**config.mk**
```make
export PLATFORM = ihp-sg13g2
export DESIGN_NAME = shift_seq_ctrl
export DESIGN_NICKNAME = d
export VERILOG_FILES = /design/src/rtl/shift_seq_ctrl.sv
export SDC_FILE = /design/constraint.sdc
export NUM_CORES = 1
export LEC_CHECK = 0
export BUFFER_PORTS_ARGS = -buffer_cell sg13g2_buf_4
export CAP_MARGIN = 20
export CELL_PAD_IN_SITES_DETAIL_PLACEMENT = 0
export CELL_PAD_IN_SITES_GLOBAL_PLACEMENT = 2
export CORE_ASPECT_RATIO = 1.25
export CORE_MARGIN = 30
export CORE_UTILIZATION = 35
export DETAILED_ROUTE_END_ITERATION = 7
export PLACE_DENSITY_LB_ADDON = 0.05
export SYNTH_ARGS = -nofsm -noshare
export SYNTH_HDL_FRONTEND = slang
export SYNTH_SLANG_ARGS = --single-unit
```
**constraint.sdc**
```tcl
create_clock -name clk -period 1.52 [get_ports clk]
set_input_delay 0.152 -clock clk [delete_from_list [all_inputs] [get_ports clk]]
set_output_delay 0.152 -clock clk [all_outputs]
set_load 0.1 [all_outputs]
```
**src/rtl/shift_seq_ctrl.sv**
```systemverilog
// shift_seq_ctrl: multi-cycle 16-bit shift/rotate sequencer.
// One request is accepted over a valid/ready handshake. The sequencer then applies the
// 1/2/4/8 stages one per clock to a registered operand. The result is held on a
// valid/ready response port until the consumer takes it.
// Optional feature macro: SHIFT_SEQ_EARLY_EXIT_EN. When it is defined, the sequencer
// leaves RUN as soon as no higher amount bits remain set.
module shift_seq_ctrl #(
  parameter int unsigned WIDTH = 16,
  parameter int unsigned AMT_W = 4
) (
  input  logic             clk,
  input  logic             rst,
  input  logic             req_valid,
  output logic             req_ready,
  input  logic [WIDTH-1:0] req_in,
  input  logic [AMT_W-1:0] req_amt,
  input  logic             req_op,
  input  logic             req_dir,
  output logic             resp_valid,
  input  logic             resp_ready,
  output logic [WIDTH-1:0] resp_out,
  output logic             busy
);

  typedef enum logic [1:0] {StIdle, StRun, StDone} state_e;

  state_e           r_state, w_state_d;
  logic [WIDTH-1:0] r_data, w_data_d;
  logic [AMT_W-1:0] r_amt, w_amt_d;
  logic             r_op, w_op_d;
  logic             r_dir, w_dir_d;
  logic [1:0]       r_stage, w_stage_d;

  logic [4:0]       w_step;
  logic [4:0]       w_back;
  logic [WIDTH-1:0] w_shl;
  logic [WIDTH-1:0] w_shr;
  logic [WIDTH-1:0] w_moved;
  logic             w_last;

  // Single stage of the datapath: move by 2^stage, or pass through when that amt bit is 0.
  always_comb begin
    w_step = 5'd1 << r_stage;
    w_back = 5'(WIDTH) - w_step;
    w_shl  = r_data << w_step;
    w_shr  = r_data >> w_step;
    if (r_op) begin
      w_moved = r_dir ? w_shr : w_shl;
    end else begin
      // Rotate: OR in the bits that fell off the other end.
      w_moved = r_dir ? (w_shr | (r_data << w_back)) : (w_shl | (r_data >> w_back));
    end
    if (!r_amt[r_stage]) begin
      w_moved = r_data;
    end
  end

  // Decide whether the stage being executed this cycle is the final one.
  always_comb begin
`ifdef SHIFT_SEQ_EARLY_EXIT_EN
    // Finish once no amount bits above the current stage remain.
    w_last = (r_amt >> ({1'b0, r_stage} + 3'd1)) == '0;
`else
    w_last = (r_stage == 2'd3);
`endif
  end

  // Next-state and datapath register updates.
  always_comb begin
    w_state_d = r_state;
    w_data_d  = r_data;
    w_amt_d   = r_amt;
    w_op_d    = r_op;
    w_dir_d   = r_dir;
    w_stage_d = r_stage;
    unique case (r_state)
      StIdle: begin
        if (req_valid) begin
          w_data_d  = req_in;
          w_amt_d   = req_amt;
          w_op_d    = req_op;
          w_dir_d   = req_dir;
          w_stage_d = 2'd0;
`ifdef SHIFT_SEQ_EARLY_EXIT_EN
          w_state_d = (req_amt == '0) ? StDone : StRun;
`else
          w_state_d = StRun;
`endif
        end
      end
      StRun: begin
        w_data_d  = w_moved;
        w_stage_d = r_stage + 2'd1;
        if (w_last) begin
          w_state_d = StDone;
        end
      end
      StDone: begin
        if (resp_ready) begin
          w_state_d = StIdle;
        end
      end
      default: w_state_d = StIdle;
    endcase
  end

  // State and datapath registers. Reset discards any in-flight operation.
  always_ff @(posedge clk or posedge rst) begin
    if (rst) begin
      r_state <= StIdle;
      r_data  <= '0;
      r_amt   <= '0;
      r_op    <= 1'b0;
      r_dir   <= 1'b0;
      r_stage <= 2'd0;
    end else begin
      r_state <= w_state_d;
      r_data  <= w_data_d;
      r_amt   <= w_amt_d;
      r_op    <= w_op_d;
      r_dir   <= w_dir_d;
      r_stage <= w_stage_d;
    end
  end

  // Handshake and result outputs decode directly from state.
  always_comb begin
    req_ready  = (r_state == StIdle);
    resp_valid = (r_state == StDone);
    busy       = (r_state != StIdle);
    resp_out   = (r_state == StDone) ? r_data : '0;
  end

endmodule
```
**ihp-sg13g2_excerpts/config.mk**
```make
# Excerpt of ihp-sg13g2/config.mk
# A value set with ?= is a default, which the design's own settings replace.
export DONT_USE_CELLS += \
sg13g2_lgcp_1 \
sg13g2_sighold \
sg13g2_slgcp_1 \
sg13g2_dfrbp_2
export IO_PLACER_V ?= Metal2
export IO_PLACER_H ?= Metal3
export MIN_ROUTING_LAYER    ?= Metal2
export MAX_ROUTING_LAYER    ?= Metal5
```
**ihp-sg13g2_excerpts/tech.lef**
```lef
# Excerpt of ihp-sg13g2/lef/sg13g2_tech.lef
LAYER Metal2
  TYPE ROUTING ;
  DIRECTION VERTICAL ;
  PITCH 0.48 ;
  WIDTH 0.20 ;
END Metal2
LAYER Metal3
  TYPE ROUTING ;
  DIRECTION HORIZONTAL ;
  PITCH 0.42 ;
  WIDTH 0.20 ;
END Metal3
LAYER Metal4
  TYPE ROUTING ;
  DIRECTION VERTICAL ;
  PITCH 0.48 ;
  WIDTH 0.20 ;
END Metal4
LAYER Metal5
  TYPE ROUTING ;
  DIRECTION HORIZONTAL ;
  PITCH 0.42 ;
  WIDTH 0.20 ;
END Metal5
# Excerpt of ihp-sg13g2/lef/sg13g2_stdcell.lef
SITE CoreSite
  CLASS CORE ;
  SIZE 0.48 BY 3.78 ;
END CoreSite
```
**ihp-sg13g2_excerpts/setRC.tcl**
```tcl
# Excerpt of ihp-sg13g2/setRC.tcl
# kohm/um and pF/um, for estimates until the routed wires are extracted.
set_layer_rc -layer Metal2 -resistance 2.53519E-03 -capacitance 1.69121E-04
set_layer_rc -layer Metal3 -resistance 1.54329E-03 -capacitance 1.82832E-04
set_layer_rc -layer Metal4 -resistance 6.31424E-04 -capacitance 1.66454E-04
set_layer_rc -layer Metal5 -resistance 6.84051E-04 -capacitance 8.57431E-05
set_wire_rc -signal -resistance 2.07259E-03 -capacitance 1.73072E-04
set_wire_rc -clock -resistance 2.48603E-03 -capacitance 1.44812E-04
```
**ihp-sg13g2_excerpts/cells.lib**
```liberty
/* An excerpt, not the whole library; the values are those that the flow read. Cells: for some kinds
   of gate, the type with the most instances after synthesis of run 1. Some cells of the worst setup
   path after synthesis of run 1 are included. Delay tables are given for some arcs of that path,
   cut to the rows and columns near its slews and loads. Other cells, attributes and tables are
   omitted. */
/* ihp-sg13g2/lib/sg13g2_stdcell_typ_1p20V_25C.lib */
library (sg13g2_stdcell_typ_1p20V_25C) {
  delay_model : table_lookup;
  capacitive_load_unit (1,pf);
  leakage_power_unit : "1pW";
  time_unit : "1ns";
  voltage_unit : "1V";
  input_threshold_pct_fall : 50;
  input_threshold_pct_rise : 50;
  nom_temperature : 25;
  nom_voltage : 1.2;
  output_threshold_pct_fall : 50;
  output_threshold_pct_rise : 50;
  slew_lower_threshold_pct_fall : 20;
  slew_lower_threshold_pct_rise : 20;
  slew_upper_threshold_pct_fall : 80;
  slew_upper_threshold_pct_rise : 80;
  operating_conditions (sg13g2_stdcell_typ_1p20V_25C) {
    process : 1;
    temperature : 25;
    voltage : 1.2;
  }
  lu_table_template (TIMING_DELAY_7x7ds1) {
    variable_1 : input_net_transition;
    variable_2 : total_output_net_capacitance;
  }
  cell (sg13g2_a21oi_1) {
    area : 9.072;
    cell_leakage_power : 114.477;
    pin (Y) {
      direction : "output";
      function : "!((A1*A2)+B1)";
    }
    pin (A1) {
      direction : "input";
      capacitance : 0.00301392;
    }
    pin (A2) {
      direction : "input";
      capacitance : 0.00304949;
    }
    pin (B1) {
      direction : "input";
      capacitance : 0.00287829;
    }
  }
  cell (sg13g2_and2_1) {
    area : 9.072;
    cell_leakage_power : 137.61;
    pin (X) {
      direction : "output";
      function : "(A*B)";
      timing () {
        related_pin : "B";
        timing_sense : positive_unate;
        timing_type : combinational;
        cell_rise (TIMING_DELAY_7x7ds1) {
          index_1 ("0.6408, 1.263");
          index_2 ("0.0648, 0.108");
          values ( \
            "0.390797, 0.510158", \
            "0.460117, 0.57928" \
          );
        }
      }
    }
    pin (A) {
      direction : "input";
      capacitance : 0.00254256;
    }
    pin (B) {
      direction : "input";
      capacitance : 0.00253612;
    }
  }
  cell (sg13g2_dfrbpq_1) {
    area : 48.9888;
    cell_leakage_power : 510.516;
    pin (Q) {
      direction : "output";
      function : "IQ";
      timing () {
        related_pin : "CLK";
        timing_sense : non_unate;
        timing_type : rising_edge;
        cell_rise (TIMING_DELAY_7x7ds1) {
          index_1 ("0.0186, 0.0966");
          index_2 ("0.001, 0.0234");
          values ( \
            "0.156312, 0.221556", \
            "0.193883, 0.259702" \
          );
        }
      }
    }
    pin (CLK) {
      direction : "input";
      capacitance : 0.00276968;
    }
    pin (D) {
      direction : "input";
      capacitance : 0.00141962;
    }
    pin (RESET_B) {
      direction : "input";
      capacitance : 0.00508666;
    }
    ff (IQ,IQN) {
      clear : "RESET_B'";
      clocked_on : "CLK";
      next_state : "D";
    }
  }
  cell (sg13g2_inv_1) {
    area : 5.4432;
    pin (Y) {
      direction : "output";
      function : "!(A)";
      timing () {
        related_pin : "A";
        timing_sense : negative_unate;
        timing_type : combinational;
        cell_fall (TIMING_DELAY_7x7ds1) {
          index_1 ("0.0186, 0.0966, 0.174");
          index_2 ("0.001, 0.0234, 0.039");
          values ( \
            "0.0198838, 0.0721482, 0.106608", \
            "0.0396842, 0.11785, 0.155482", \
            "0.0504068, 0.151895, 0.196172" \
          );
        }
      }
    }
    pin (A) {
      direction : "input";
      capacitance : 0.00286745;
    }
  }
  cell (sg13g2_nand2_1) {
    area : 7.2576;
    cell_leakage_power : 81.2456;
    pin (Y) {
      direction : "output";
      function : "!(A*B)";
    }
    pin (A) {
      direction : "input";
      capacitance : 0.00288593;
    }
    pin (B) {
      direction : "input";
      capacitance : 0.00297812;
    }
  }
  cell (sg13g2_nor2_1) {
    area : 7.2576;
    pin (Y) {
      direction : "output";
      function : "!(A+B)";
      timing () {
        related_pin : "B";
        timing_sense : negative_unate;
        timing_type : combinational;
        cell_rise (TIMING_DELAY_7x7ds1) {
          index_1 ("0.0186, 0.0966, 0.174");
          index_2 ("0.0648, 0.108, 0.18, 0.3");
          values ( \
            "0.406183, 0.654438, 1.06774, 1.75696", \
            "0.442158, 0.690831, 1.10461, 1.79402", \
            "0.476635, 0.725244, 1.14, 1.82824" \
          );
        }
      }
    }
    pin (A) {
      direction : "input";
      capacitance : 0.00304068;
    }
    pin (B) {
      direction : "input";
      capacitance : 0.00291906;
    }
  }
  cell (sg13g2_o21ai_1) {
    area : 9.072;
    cell_leakage_power : 126.64;
    pin (Y) {
      direction : "output";
      function : "!((A1+A2)*B1)";
    }
    pin (A1) {
      direction : "input";
      capacitance : 0.00337155;
    }
    pin (A2) {
      direction : "input";
      capacitance : 0.0033406;
    }
    pin (B1) {
      direction : "input";
      capacitance : 0.00320963;
    }
  }
}
```
**Cells and area after synthesis of run 1, for the excerpt's cell types**

Cells by type:

| library cell | count | total area (µm²) |
|---|---|---|
| o21ai_1 | 39 | 353.8 |
| nand2_1 | 28 | 203.2 |
| dfrbpq_1 | 26 | 1273.7 |
| a21oi_1 | 24 | 217.7 |
| and2_1 | 18 | 163.3 |
| inv_1 | 18 | 98.0 |
| nor2_1 | 11 | 79.8 |
| types not in the excerpt (27) | 152 | 1960.7 |
| all cells | 316 | 4350.3 |

**Slew, load and delay along the worst setup path after synthesis of run 1**

OpenSTA, ideal clock, no wires.

- Path kind: reg-to-output
- Clock arrival at the launching flip-flop: 0.0000 ns

Arc by arc:

| library cell | pins | edges | input transition (ns) | output load (pF) | arc delay (ns) | output arrival (ns) |
|---|---|---|---|---|---|---|
| dfrbpq_1 | CLK->Q | rise->rise | 0.0000 | 0.0139 | 0.1847 | 0.1847 |
| inv_1 | A->Y | rise->fall | 0.0665 | 0.0132 | 0.0691 | 0.2539 |
| nor2_1 | B->Y | fall->rise | 0.0543 | 0.1239 | 0.7622 | 1.0161 |
| and2_1 | B->X | rise->rise | 1.0139 | 0.1000 | 0.5295 | 1.5456 |

- Arrival: 1.5456 ns
- Data required time: 1.3680 ns
- Path slack: -0.1776 ns

==> results by group, run 1 <==
Setup path
  • Cells along the critical path: buf_1, buf_1, or2_1, o21ai_1, a221oi_1, or3_1, a22oi_1
  • CP arrival: 1.49 ns
  • Critical path's largest stage delay: 0.28 ns
  • R2r worst-path depth: 7
  • Critical Path Sink Type: register
  • Startpoint class of the critical path: register
  • Worst-path fanout max: 8
  • CP max stage cell: dfrbpq_1
  • CP most frequent cell: buf_1
  • Critical Path RT: between 1.5 and 2 ns
  • Setup slack, reg-to-reg: roughly 0.12 ns
  • RR Endpoint: r_data[9]
  • FF-to-FF Start: r_stage[0]
  • CP Class: reg -> reg

GRT
  • Global-route wire length before repair: 20,300 um
  • Total track usage: between 6 and 7%
  • Vias in the first global route: around 2,700
  • Grt total ovfl: 0
  • Initial antenna violation count: 0
  • Largest net degree at the start of global routing: 9

Floorplan
  • IO Count: 45
  • Die area: approximately 30,000 um^2
  • Core area: 12,000 um^2
  • Starting density of the core: 36.2%
  • Row count: 32
  • Chip Height: 185 um
  • # Taps: 0
  • Die W: 160 um

Place
  • Dpl ws: 0.142 ns
  • I/O Buffers: 44
  • Placed cells: around 380
  • DP Wirelength: 10,900 um
  • Routability cong.: approximately 0.52

Worst hold path
  • WHS Endpoint: r_op
  • Hold path startpoint: req_op
  • HP Class: in -> reg
  • Worst Hold Depth: 3

Synthesis
  • Cell Area, Synth: 4350 um^2
  • Yosys cell types: 34
  • Synth Flop Type: dfrbpq_1
  • Synth Area per Inst: 13.8 um^2
  • Synth cell count leaders: o21ai_1 (39), nand2_1 (28), dfrbpq_1 (26)
  • Most frequent cell after synthesis: o21ai_1
  • Largest area contributor in the synthesized netlist: dfrbpq_1
  • Sequential fraction of the synthesis area: 29.3%
  • Flip-flop and latch count after synthesis: 26
  • Syn_nets: roughly 340
  • Post-Syn Instances: between 300 and 400
  • Yosys warning count: 1
  • Largest cells by area after synthesis: dfrbpq_1 (29%), o21ai_1 (8.1%), mux2_1 (6.7%), a21oi_1 (5.0%), nand2_1 (4.7%)
  • Synth top area share: between 20 and 30%

Timing
  • Setup Skew: 0.00891 ns
  • RSZ-0062 raised after global routing: false
  • Final Cycle Share: 92.3%
  • Slew @ Worst Pin: 0.276 ns
  • Final min period: 1.40 ns
  • Max-slew violation count: 0
  • Fmax: between 700 and 800 MHz
  • # setup viols final: 0
  • Slew HR: 89.0%
  • Final Hold Violating Endpoints: 0
  • Final worst slack: 0.116 ns
  • Pins over their fanout limit: 0
  • Setup_tns: 0 ns

Clocking
  • Worst-path clk slew: 0.06 ns
  • Clock root buffer: buf_4
  • H-tree depth: 2
  • Clk Latency, worst-skew pair: 0.21 ns
  • Post-CTS Setup Inserts: 0
  • Post-CTS Hold Buffers: 0
  • Clk sinks: 26
  • CTS tree: done
  • Clk buf depth: 2
  • Cts bufs inserted: 5
  • CTS resizes: 0

Routing
  • Initial drt markers: 111
  • Drt pass-1 iters: 4
  • Post-Route WL: between 10,000 and 15,000 um
  • Via Count: 2,629
  • Wire length on Metal4: 420 um
  • Post-route ant nets: 0
  • Drt drc: 0
  • Wl on Metal2: about 7400 um
  • Via/cell ratio: ~6.8
  • WL/cell: 35.0 um
  • Routed wl Metal3: 5810 um

Power
  • Leak Pwr: 449 nW
  • Pwr/cell area: between 1000 and 1500 nW/um^2
  • Maximum vdd drop: 7.06 mV

Status
  • Status: complete, no violations

Final layout
  • Fin util: 42.5%
  • Fraction of layout cells with a size suffix above 1: 15.9%
  • Register area: 1270 um^2
  • Fillers: 820
  • Layout net count: 415
  • Fin cells: 389
  • Area Growth Syn to Fin: 17.4%
  • Multi-input gate area: 2610 um^2
  • Ant diodes: 0

Job
  • Max-cap violation count: 0
[sequential cells by signal (all words and copies together), names as in the netlist]
register	cells
r_dir	1
r_stage	2
r_state	2
r_op	1
r_data	16
r_amt	4
[stage by stage]
step,area [um^2],power (mW),hold WS (ns)
3_5_place_dp,5020,5.22,0.300
6_report,5110,5.55,0.111
4_1_cts,5110,5.53,0.0983
3_3_place_gp,5020,5.24,0.291
2_1_floorplan,4360,4.34,0.248
5_1_grt,5110,5.94,0.108
[how the worst max path moves through the flow]
stage,from,to,slack (ns),cells past startpoint
6_report,r_stage[0],r_data[9],0.12,7
2_1_floorplan,r_state[1],resp_out[10],-0.004,3
4_1_cts,r_stage[0],r_data[9],0.13,7
5_1_grt,r_stage[0],r_data[9],0.01,7
3_3_place_gp,r_stage[0],r_data[1],0.16,7
3_5_place_dp,r_stage[0],r_data[9],0.14,7
[cells in the final DEF, fill, tap and decap left out, types with 3 or more instances in the layout]
cell	instances
a21o_1	5
a21oi_1	24
a21oi_2	3
a221oi_1	9
a22oi_1	17
and2_1	18
buf_1	46
buf_4	49
buf_8	3
dfrbpq_1	26
inv_1	19
mux2_1	16
mux4_1	4
nand2_1	28
nand2b_1	11
nand3_1	12
nand4_1	3
nor2_1	10
nor2b_1	14
nor3_1	13
nor4_1	3
o21ai_1	39
or3_1	5
[power by group]
part | switching [mW] | total, mW | internal [mW]
Combinational | 1.99 | 3.41 | 1.42
Sequential | 0.413 | 1.84 | 1.43
Clock | 0.174 | 0.301 | 0.126
[logic make-up after synthesis]
| family | Yosys count | share of synthesized area [%] |
|---|---|---|
| AOI/OAI and AO/OA | 97 | 22.8 |
| and+or+nand+nor | 128 | 26.8 |
| DFF | 26 | 29.3 |
| muxes | 20 | 10.2 |
| buffers and inverters | 45 | 10.9 |
[worst max-delay path, delay by kind of cell (launching register included)]
| family | cells | cell delay [ns] |
|---|---|---|
| simple gates | 2 | 0.27 |
| flops | 1 | 0.28 |
| buf+inv | 2 | 0.42 |
| compound gates | 3 | 0.31 |
[final cells by class]
cell class	count	area share (%)
Clock buffer	5	1.42
Inverter	18	1.95
Sequential cell	26	24.9
Timing Repair Buffer	93	20.4
Multi-Input combinational cell	245	51.0
Clock inverter	2	0.213
[routing by layer]
metal	share of wire (%)	track usage (%)	vias up
Metal1	-	-	1303
Metal2	54	16.3	1262
Metal3	43	9.28	64
Metal4	3.1	0.323	0
Metal5	0	0	-
Power figures use the tool's default switching activity.
==> run 2: changes to the inputs <==
CTS_BUF_LIST = sg13g2_buf_16   (was not set)
==> run 2 against run 1 <==
Against the previous run: register-to-register slack about the same; clock power is 140% higher; wire length increased by 0.36%; first-iteration DRC count rose by 11%; largest cell class unchanged; largest power group unchanged.
==> results by group, run 2 (synthesis gave the netlist of run 1 again) <==
GRT
  • GR Util Metal2: 16.5% (+0.18 points)
  • Vias in the first global route: 2,644 (-0.30%)
  • Global-route wire length before repair: 20,400 um (+0.35%)
  • Total track usage: 6.28% (+0.030 points)
  • Grt peak-use layer: Metal2
  • Initial antenna violation count: 0 (unchanged)
  • Largest net degree at the start of global routing: 9 (unchanged)
  • GR Metal4 Demand/Resource: 0.246% (-0.077 points)
  • Metal3 Use GR: 9.31% (+0.023 points)
  • Grt total ovfl: 0 (unchanged)

Timing
  • Pins over their fanout limit: 0 (unchanged)
  • Final min period: 1.41 ns (+0.00651 ns)
  • Final Hold Violating Endpoints: 0 (unchanged)
  • Slew @ Worst Pin: 0.276 ns (+0.000348 ns)
  • Final Cycle Share: 92.8% (+0.43 points)
  • Max-slew violation count: 0 (unchanged)
  • # setup viols final: 0 (unchanged)
  • Fmax: 709 MHz (-0.46%)
  • Setup Skew: 0.00247 ns (-0.00644 ns)
  • Slew HR: 89.0% (about the same)
  • RSZ-0062 raised after global routing: false

Clocking
  • Clk Latency, worst-skew pair: 0.14 ns (-0.07 ns)
  • CTS resizes: 0 (unchanged)
  • Post-CTS Hold Buffers: 0 (unchanged)
  • Clock root buffer: buf_16
  • H-tree depth: 2 (unchanged)
  • Post-CTS Setup Inserts: 0 (unchanged)
  • Cts bufs inserted: 5 (unchanged)
  • CTS tree: done
  • Clk sinks: 26 (unchanged)
  • Clk buf depth: 2 (unchanged)
  • Worst-path clk slew: 0.03 ns (-0.03 ns)

Setup path
  • Worst-path fanout max: 8 (unchanged)
  • CP Class: reg -> reg
  • Startpoint class of the critical path: register
  • CP arrival: 1.42 ns (-0.07 ns)
  • Critical Path RT: 1.53 ns (-0.08 ns)
  • Setup slack, reg-to-reg: 0.11 ns (about the same)
  • Critical Path Sink Type: register

Floorplan
  • Die area: 29,500 um^2 (unchanged)
  • Chip Height: 185 um (unchanged)
  • IO Count: 45 (unchanged)
  • # Taps: 0 (unchanged)
  • Core area: 12,000 um^2 (unchanged)
  • Die W: 160 um (unchanged)
  • Starting density of the core: 36.2% (unchanged)
  • Row count: 32 (unchanged)

Routing
  • Via/cell ratio: 6.79 (+0.42%)
  • WL/cell: 35.1 um (+0.36%)
  • Drt drc: 0 (unchanged)
  • Post-route ant nets: 0 (unchanged)
  • Via Count: 2,640 (+0.42%)
  • Drt pass-1 iters: 4 (unchanged)
  • Post-Route WL: 13,700 um (+0.36%)
  • Initial drt markers: 123 (+11%)

Place
  • I/O Buffers: 44 (unchanged)
  • Routability cong.: 0.515 (unchanged)
  • Placed cells: 382 (unchanged)
  • DP Wirelength: 10,900 um (unchanged)

Final layout
  • Ant diodes: 0 (unchanged)
  • Max FFs per register: 16 (unchanged)
  • Biggest regs: r_data (16), r_amt (4)
  • Most frequent cells in the layout: buf_1 (46), buf_4 (44), o21ai_1 (39)
  • Fraction of layout cells with a size suffix above 1: 15.9% (unchanged)
  • Fin cells: 389 (unchanged)
  • Area Growth Syn to Fin: 20.9%
  • Most common cell after layout, fill and taps aside: buf_1
  • Top reg by flops: r_data
  • Layout net count: 415 (unchanged)

Power
  • Internal: 3.34 mW (+12%)
  • Maximum vdd drop: 8.61 mV (+22%)
  • Sw power: 2.62 mW (+1.5%)
  • Comb power frac: 57.1% (-4.3 points)
  • Final Power: 5.96 mW (+7.3%)
  • Pwr/cell area: 1130 nW/um^2 (+4.1%)
  • Seq pwr share: 30.9% (-2.3 points)
  • Leak Pwr: 445 nW (-0.95%)
  • Clock share of power: 12.0% (+6.6 points)
  • Switch share: 43.9% (-2.5 points)

Job
  • Max-cap violation count: 0 (unchanged)

Worst hold path
  • HP Class: in -> reg

Status
  • Status: complete, no violations
run 2: cell type report:
type	count	area (um^2)
clock buffer	5	227
clock inverter	2	10.9
fill	808	6760
inverter	18	99.8
multi-input combinational	245	2610
sequential	26	1270
timing repair buffer	93	1040
run 2: routing by layer:
metal   part of all wire (%)  wire, um  vias to the layer above
Metal3                    43      5900                       81
Metal2                    52      7120                     1257
Metal1                     -         -                     1302
Metal5                     0         0                        -
Metal4                   4.8       649                        0
run 2: critical path: stages, from the launching register on:
cell and delay (ns):
dfrbpq_1 0.27, buf_1 0.21, buf_1 0.22, or2_1 0.15
o21ai_1 0.09, a221oi_1 0.18, or3_1 0.12, a22oi_1 0.05
run 2: power by group through the flow:
stage | sequential [mW] | combinational (mW) | clock [mW]
floorplan | 1.61 | 2.73 | 0
global placement | 1.87 | 3.37 | 0
detailed placement | 1.85 | 3.37 | 0
CTS | 1.85 | 3.38 | 0.725
global route | 1.90 | 3.71 | 0.751
finish | 1.84 | 3.40 | 0.713
run 2: metrics by stage:
| stage | hold slack, ns | TNS (ns) | setup slack [ns] | utilization (%) | cell area, um^2 |
|---|---|---|---|---|---|
| 3_5_place_dp | 0.300 | 0 | 0.142 | 41.8 | 5020 |
| 4_1_cts | 0.162 | 0 | 0.125 | 43.8 | 5260 |
| 5_1_grt | 0.181 | 0 | 0.0153 | 43.8 | 5260 |
| 3_3_place_gp | 0.291 | 0 | 0.159 | 41.8 | 5020 |
| 2_1_floorplan | 0.248 | -0.0114 | -0.00380 | - | 4360 |
| 6_report | 0.177 | 0 | 0.110 | 43.8 | 5260 |
run 2: worst paths after layout:
| kind | from | to | cells past startpoint |
|---|---|---|---|
| min | req_dir | r_dir | 3 |
| max in group asynchronous | rst | r_amt[1] | 3 |
| min reg2reg | r_data[10] | r_data[10] | 2 |
| max reg2reg | r_stage[0] | r_data[9] | 7 |
| min in group asynchronous | rst | r_state[1] | 2 |
| max | r_stage[0] | r_data[9] | 7 |
==> run 3: changes to the inputs <==
BUFFER_PORTS_ARGS = -buffer_cell sg13g2_buf_1   (was -buffer_cell sg13g2_buf_4)
==> run 3 against run 2 <==
Against the previous run: critical path depth unchanged; sequential power about the same; core utilization decreased by 1.5 points; non-clock buffer count increased by 1; sequential cell count unchanged; count of clock-buffer cells in the layout unchanged; worst setup slack improved by 0.038 ns; sequential share of layout area increased by 0.86 points; maximum frequency increased by 2.8%; clock skew decreased by 0.00085 ns.
==> results by group, run 3 (synthesis gave the netlist of run 1 again) <==
Status
  • Status: complete, no violations

Setup path
  • WP depth: 7 (unchanged)
  • Critical Path RT: 1.53 ns (about the same)
  • WP buf/inv: 2 (unchanged)
  • FF-to-FF Start: r_stage[0]
  • CP arrival: 1.38 ns (-0.04 ns)
  • Startpoint class of the critical path: register
  • CP max stage cell: dfrbpq_1
  • R2r worst-path depth: 7 (unchanged)
  • Worst-path fanout max: 8 (unchanged)
  • Cells along the critical path: buf_1, buf_1, or2_1, o21ai_1, a221oi_1, or3_1, a22oi_1
  • Critical path's largest stage delay: 0.29 ns (+0.02 ns)
  • Family with the most delay on the worst path: buffers and inverters
  • CP startpoint: r_stage[0]
  • CP Class: reg -> reg
  • Setup slack, reg-to-reg: 0.15 ns (+0.04 ns)
  • RR Endpoint: r_data[9]
  • Critical Path Sink Type: register
  • Worst setup endpoint: r_data[9]
  • CP most frequent cell: buf_1

Clocking
  • Cts bufs inserted: 5 (unchanged)
  • CTS tree: done
  • H-tree depth: 2 (unchanged)
  • Clock root buffer: buf_16
  • Clk buf depth: 2 (unchanged)
  • Post-CTS Hold Buffers: 0 (unchanged)
  • Worst-path clk slew: 0.02 ns (about the same)
  • Post-CTS Setup Inserts: 0 (unchanged)
  • CTS resizes: 0 (unchanged)
  • Clk sinks: 26 (unchanged)
  • Clk Latency, worst-skew pair: 0.14 ns (about the same)

Final layout
  • Ant diodes: 0 (unchanged)
  • Layout net count: 416 (+0.24%)
  • Top reg by flops: r_data
  • Fraction of layout cells with a size suffix above 1: 9.74% (-6.2 points)
  • Max FFs per register: 16 (unchanged)
  • Area Growth Syn to Fin: 16.8%
  • Most common cell after layout, fill and taps aside: buf_1
  • Biggest regs: r_data (16), r_amt (4)
  • Most frequent cells in the layout: buf_1 (71), o21ai_1 (39), nand2_1 (28)

Routing
  • Post-route ant nets: 0 (unchanged)
  • WL/cell: 34.7 um (-1.3%)
  • Via Count: 2,630 (-0.38%)
  • Initial drt markers: 117 (-4.9%)
  • Drt pass-1 iters: 4 (unchanged)
  • Via/cell ratio: 6.74 (-0.63%)
  • Drt drc: 0 (unchanged)
  • Post-Route WL: 13,500 um (-1.1%)

Power
  • Internal: 3.25 mW (-2.6%)
  • Final Power: 5.84 mW (-1.9%)
  • Pwr/cell area: 1150 nW/um^2 (+1.6%)
  • Switch share: 44.3% (+0.36 points)
  • Sw power: 2.59 mW (-1.1%)
  • Maximum vdd drop: 10.3 mV (+19%)
  • Comb power frac: 56.3% (-0.8 points)
  • Leak Pwr: 454 nW (+2.1%)
  • Seq pwr share: 31.8% (+0.9 points)
  • Clock share of power: 11.9% (about the same)

GRT
  • Initial antenna violation count: 0 (unchanged)
  • Vias in the first global route: 2,735 (+3.4%)
  • Global-route wire length before repair: 20,300 um (-0.21%)
  • Total track usage: 6.20% (-0.073 points)
  • Grt total ovfl: 0 (unchanged)
  • Largest net degree at the start of global routing: 9 (unchanged)

Timing
  • Slew @ Worst Pin: 0.257 ns (-0.0193 ns)
  • Final worst slack: 0.148 ns (+0.0381 ns)
  • Max-slew violation count: 0 (unchanged)
  • Setup_tns: 0 ns (unchanged)
  • Final Cycle Share: 90.3% (-2.5 points)
  • Slew HR: 89.8% (+0.77 points)
  • Hold WS: 0.168 ns (-0.00886 ns)
  • RSZ-0062 raised after global routing: false
  • Pins over their fanout limit: 0 (unchanged)
  • Final min period: 1.37 ns (-0.0381 ns)
  • Setup Skew: 0.00162 ns (-0.000855 ns)
  • Fmax: 729 MHz (+2.8%)
  • Final Hold Violating Endpoints: 0 (unchanged)
  • # setup viols final: 0 (unchanged)

Floorplan
  • # Taps: 0 (unchanged)
  • IO Count: 45 (unchanged)
  • Die area: 29,500 um^2 (unchanged)
  • Core area: 12,000 um^2 (unchanged)
  • Chip Height: 185 um (unchanged)
  • Die W: 160 um (unchanged)
  • Row count: 32 (unchanged)
  • Starting density of the core: 36.2% (unchanged)

Place
  • Dpl ws: 0.191 ns (+0.0488 ns)
  • Routability cong.: 0.525 (+1.8%)
  • I/O Buffers: 44 (unchanged)
  • DP Wirelength: 10,900 um (about the same)

Job
  • Max-cap violation count: 0 (unchanged)

Worst hold path
  • HP Class: in -> reg
run 3: worst min-delay path by stage:
| stage | startpoint | endpoint | slack [ns] | cells past startpoint |
|---|---|---|---|---|
| 5_1_grt | req_dir | r_dir | 0.17 | 3 |
| 6_report | req_op | r_op | 0.17 | 3 |
| 3_3_place_gp | req_op | r_op | 0.31 | 3 |
| 2_1_floorplan | req_dir | r_dir | 0.25 | 2 |
| 3_5_place_dp | req_op | r_op | 0.31 | 3 |
| 4_1_cts | req_op | r_op | 0.15 | 3 |
run 3: stage by stage:
| step | cell area, um^2 | instances | utilization, % |
|---|---|---|---|
| CTS | 5080 | 390 | 42.3 |
| global placement | 4840 | 383 | 40.3 |
| detailed placement | 4840 | 383 | 40.3 |
| global route | 5080 | 390 | 42.3 |
| finish | 5080 | 390 | 42.3 |
| floorplan | 4360 | 316 | - |
run 3: power by group through the flow:
stage | sequential (mW) | clock, mW | combinational, mW
after global routing | 1.91 | 0.722 | 3.61
after global placement | 1.88 | 0 | 3.28
after floorplan | 1.61 | 0 | 2.73
after CTS | 1.86 | 0.705 | 3.27
final | 1.86 | 0.697 | 3.29
after detailed placement | 1.87 | 0 | 3.25
run 3: metal layers:
layer	part of all wire [%]	routed length [um]	up-vias	track usage, %
Metal5	0.25	34	-	0
Metal4	3.8	507	2	0.400
Metal3	43	5770	60	9.35
Metal2	53	7210	1264	15.9
Metal1	-	-	1304	-
run 3: final cells by class:
| cell class | instances | area (um^2) |
|---|---|---|
| clock buffer | 5 | 227 |
| timing repair buffer | 94 | 862 |
| fill | 799 | 6940 |
| inverter | 18 | 99.8 |
| sequential | 26 | 1270 |
| clock inverter | 2 | 10.9 |
| multi-input combinational | 245 | 2610 |
run 3: worst register-to-register path: cells and delay by family (launching register included):
family	cells	stage delay, ns
compound gates	3	0.33
simple gates	2	0.29
flops	1	0.29
buf+inv	2	0.34
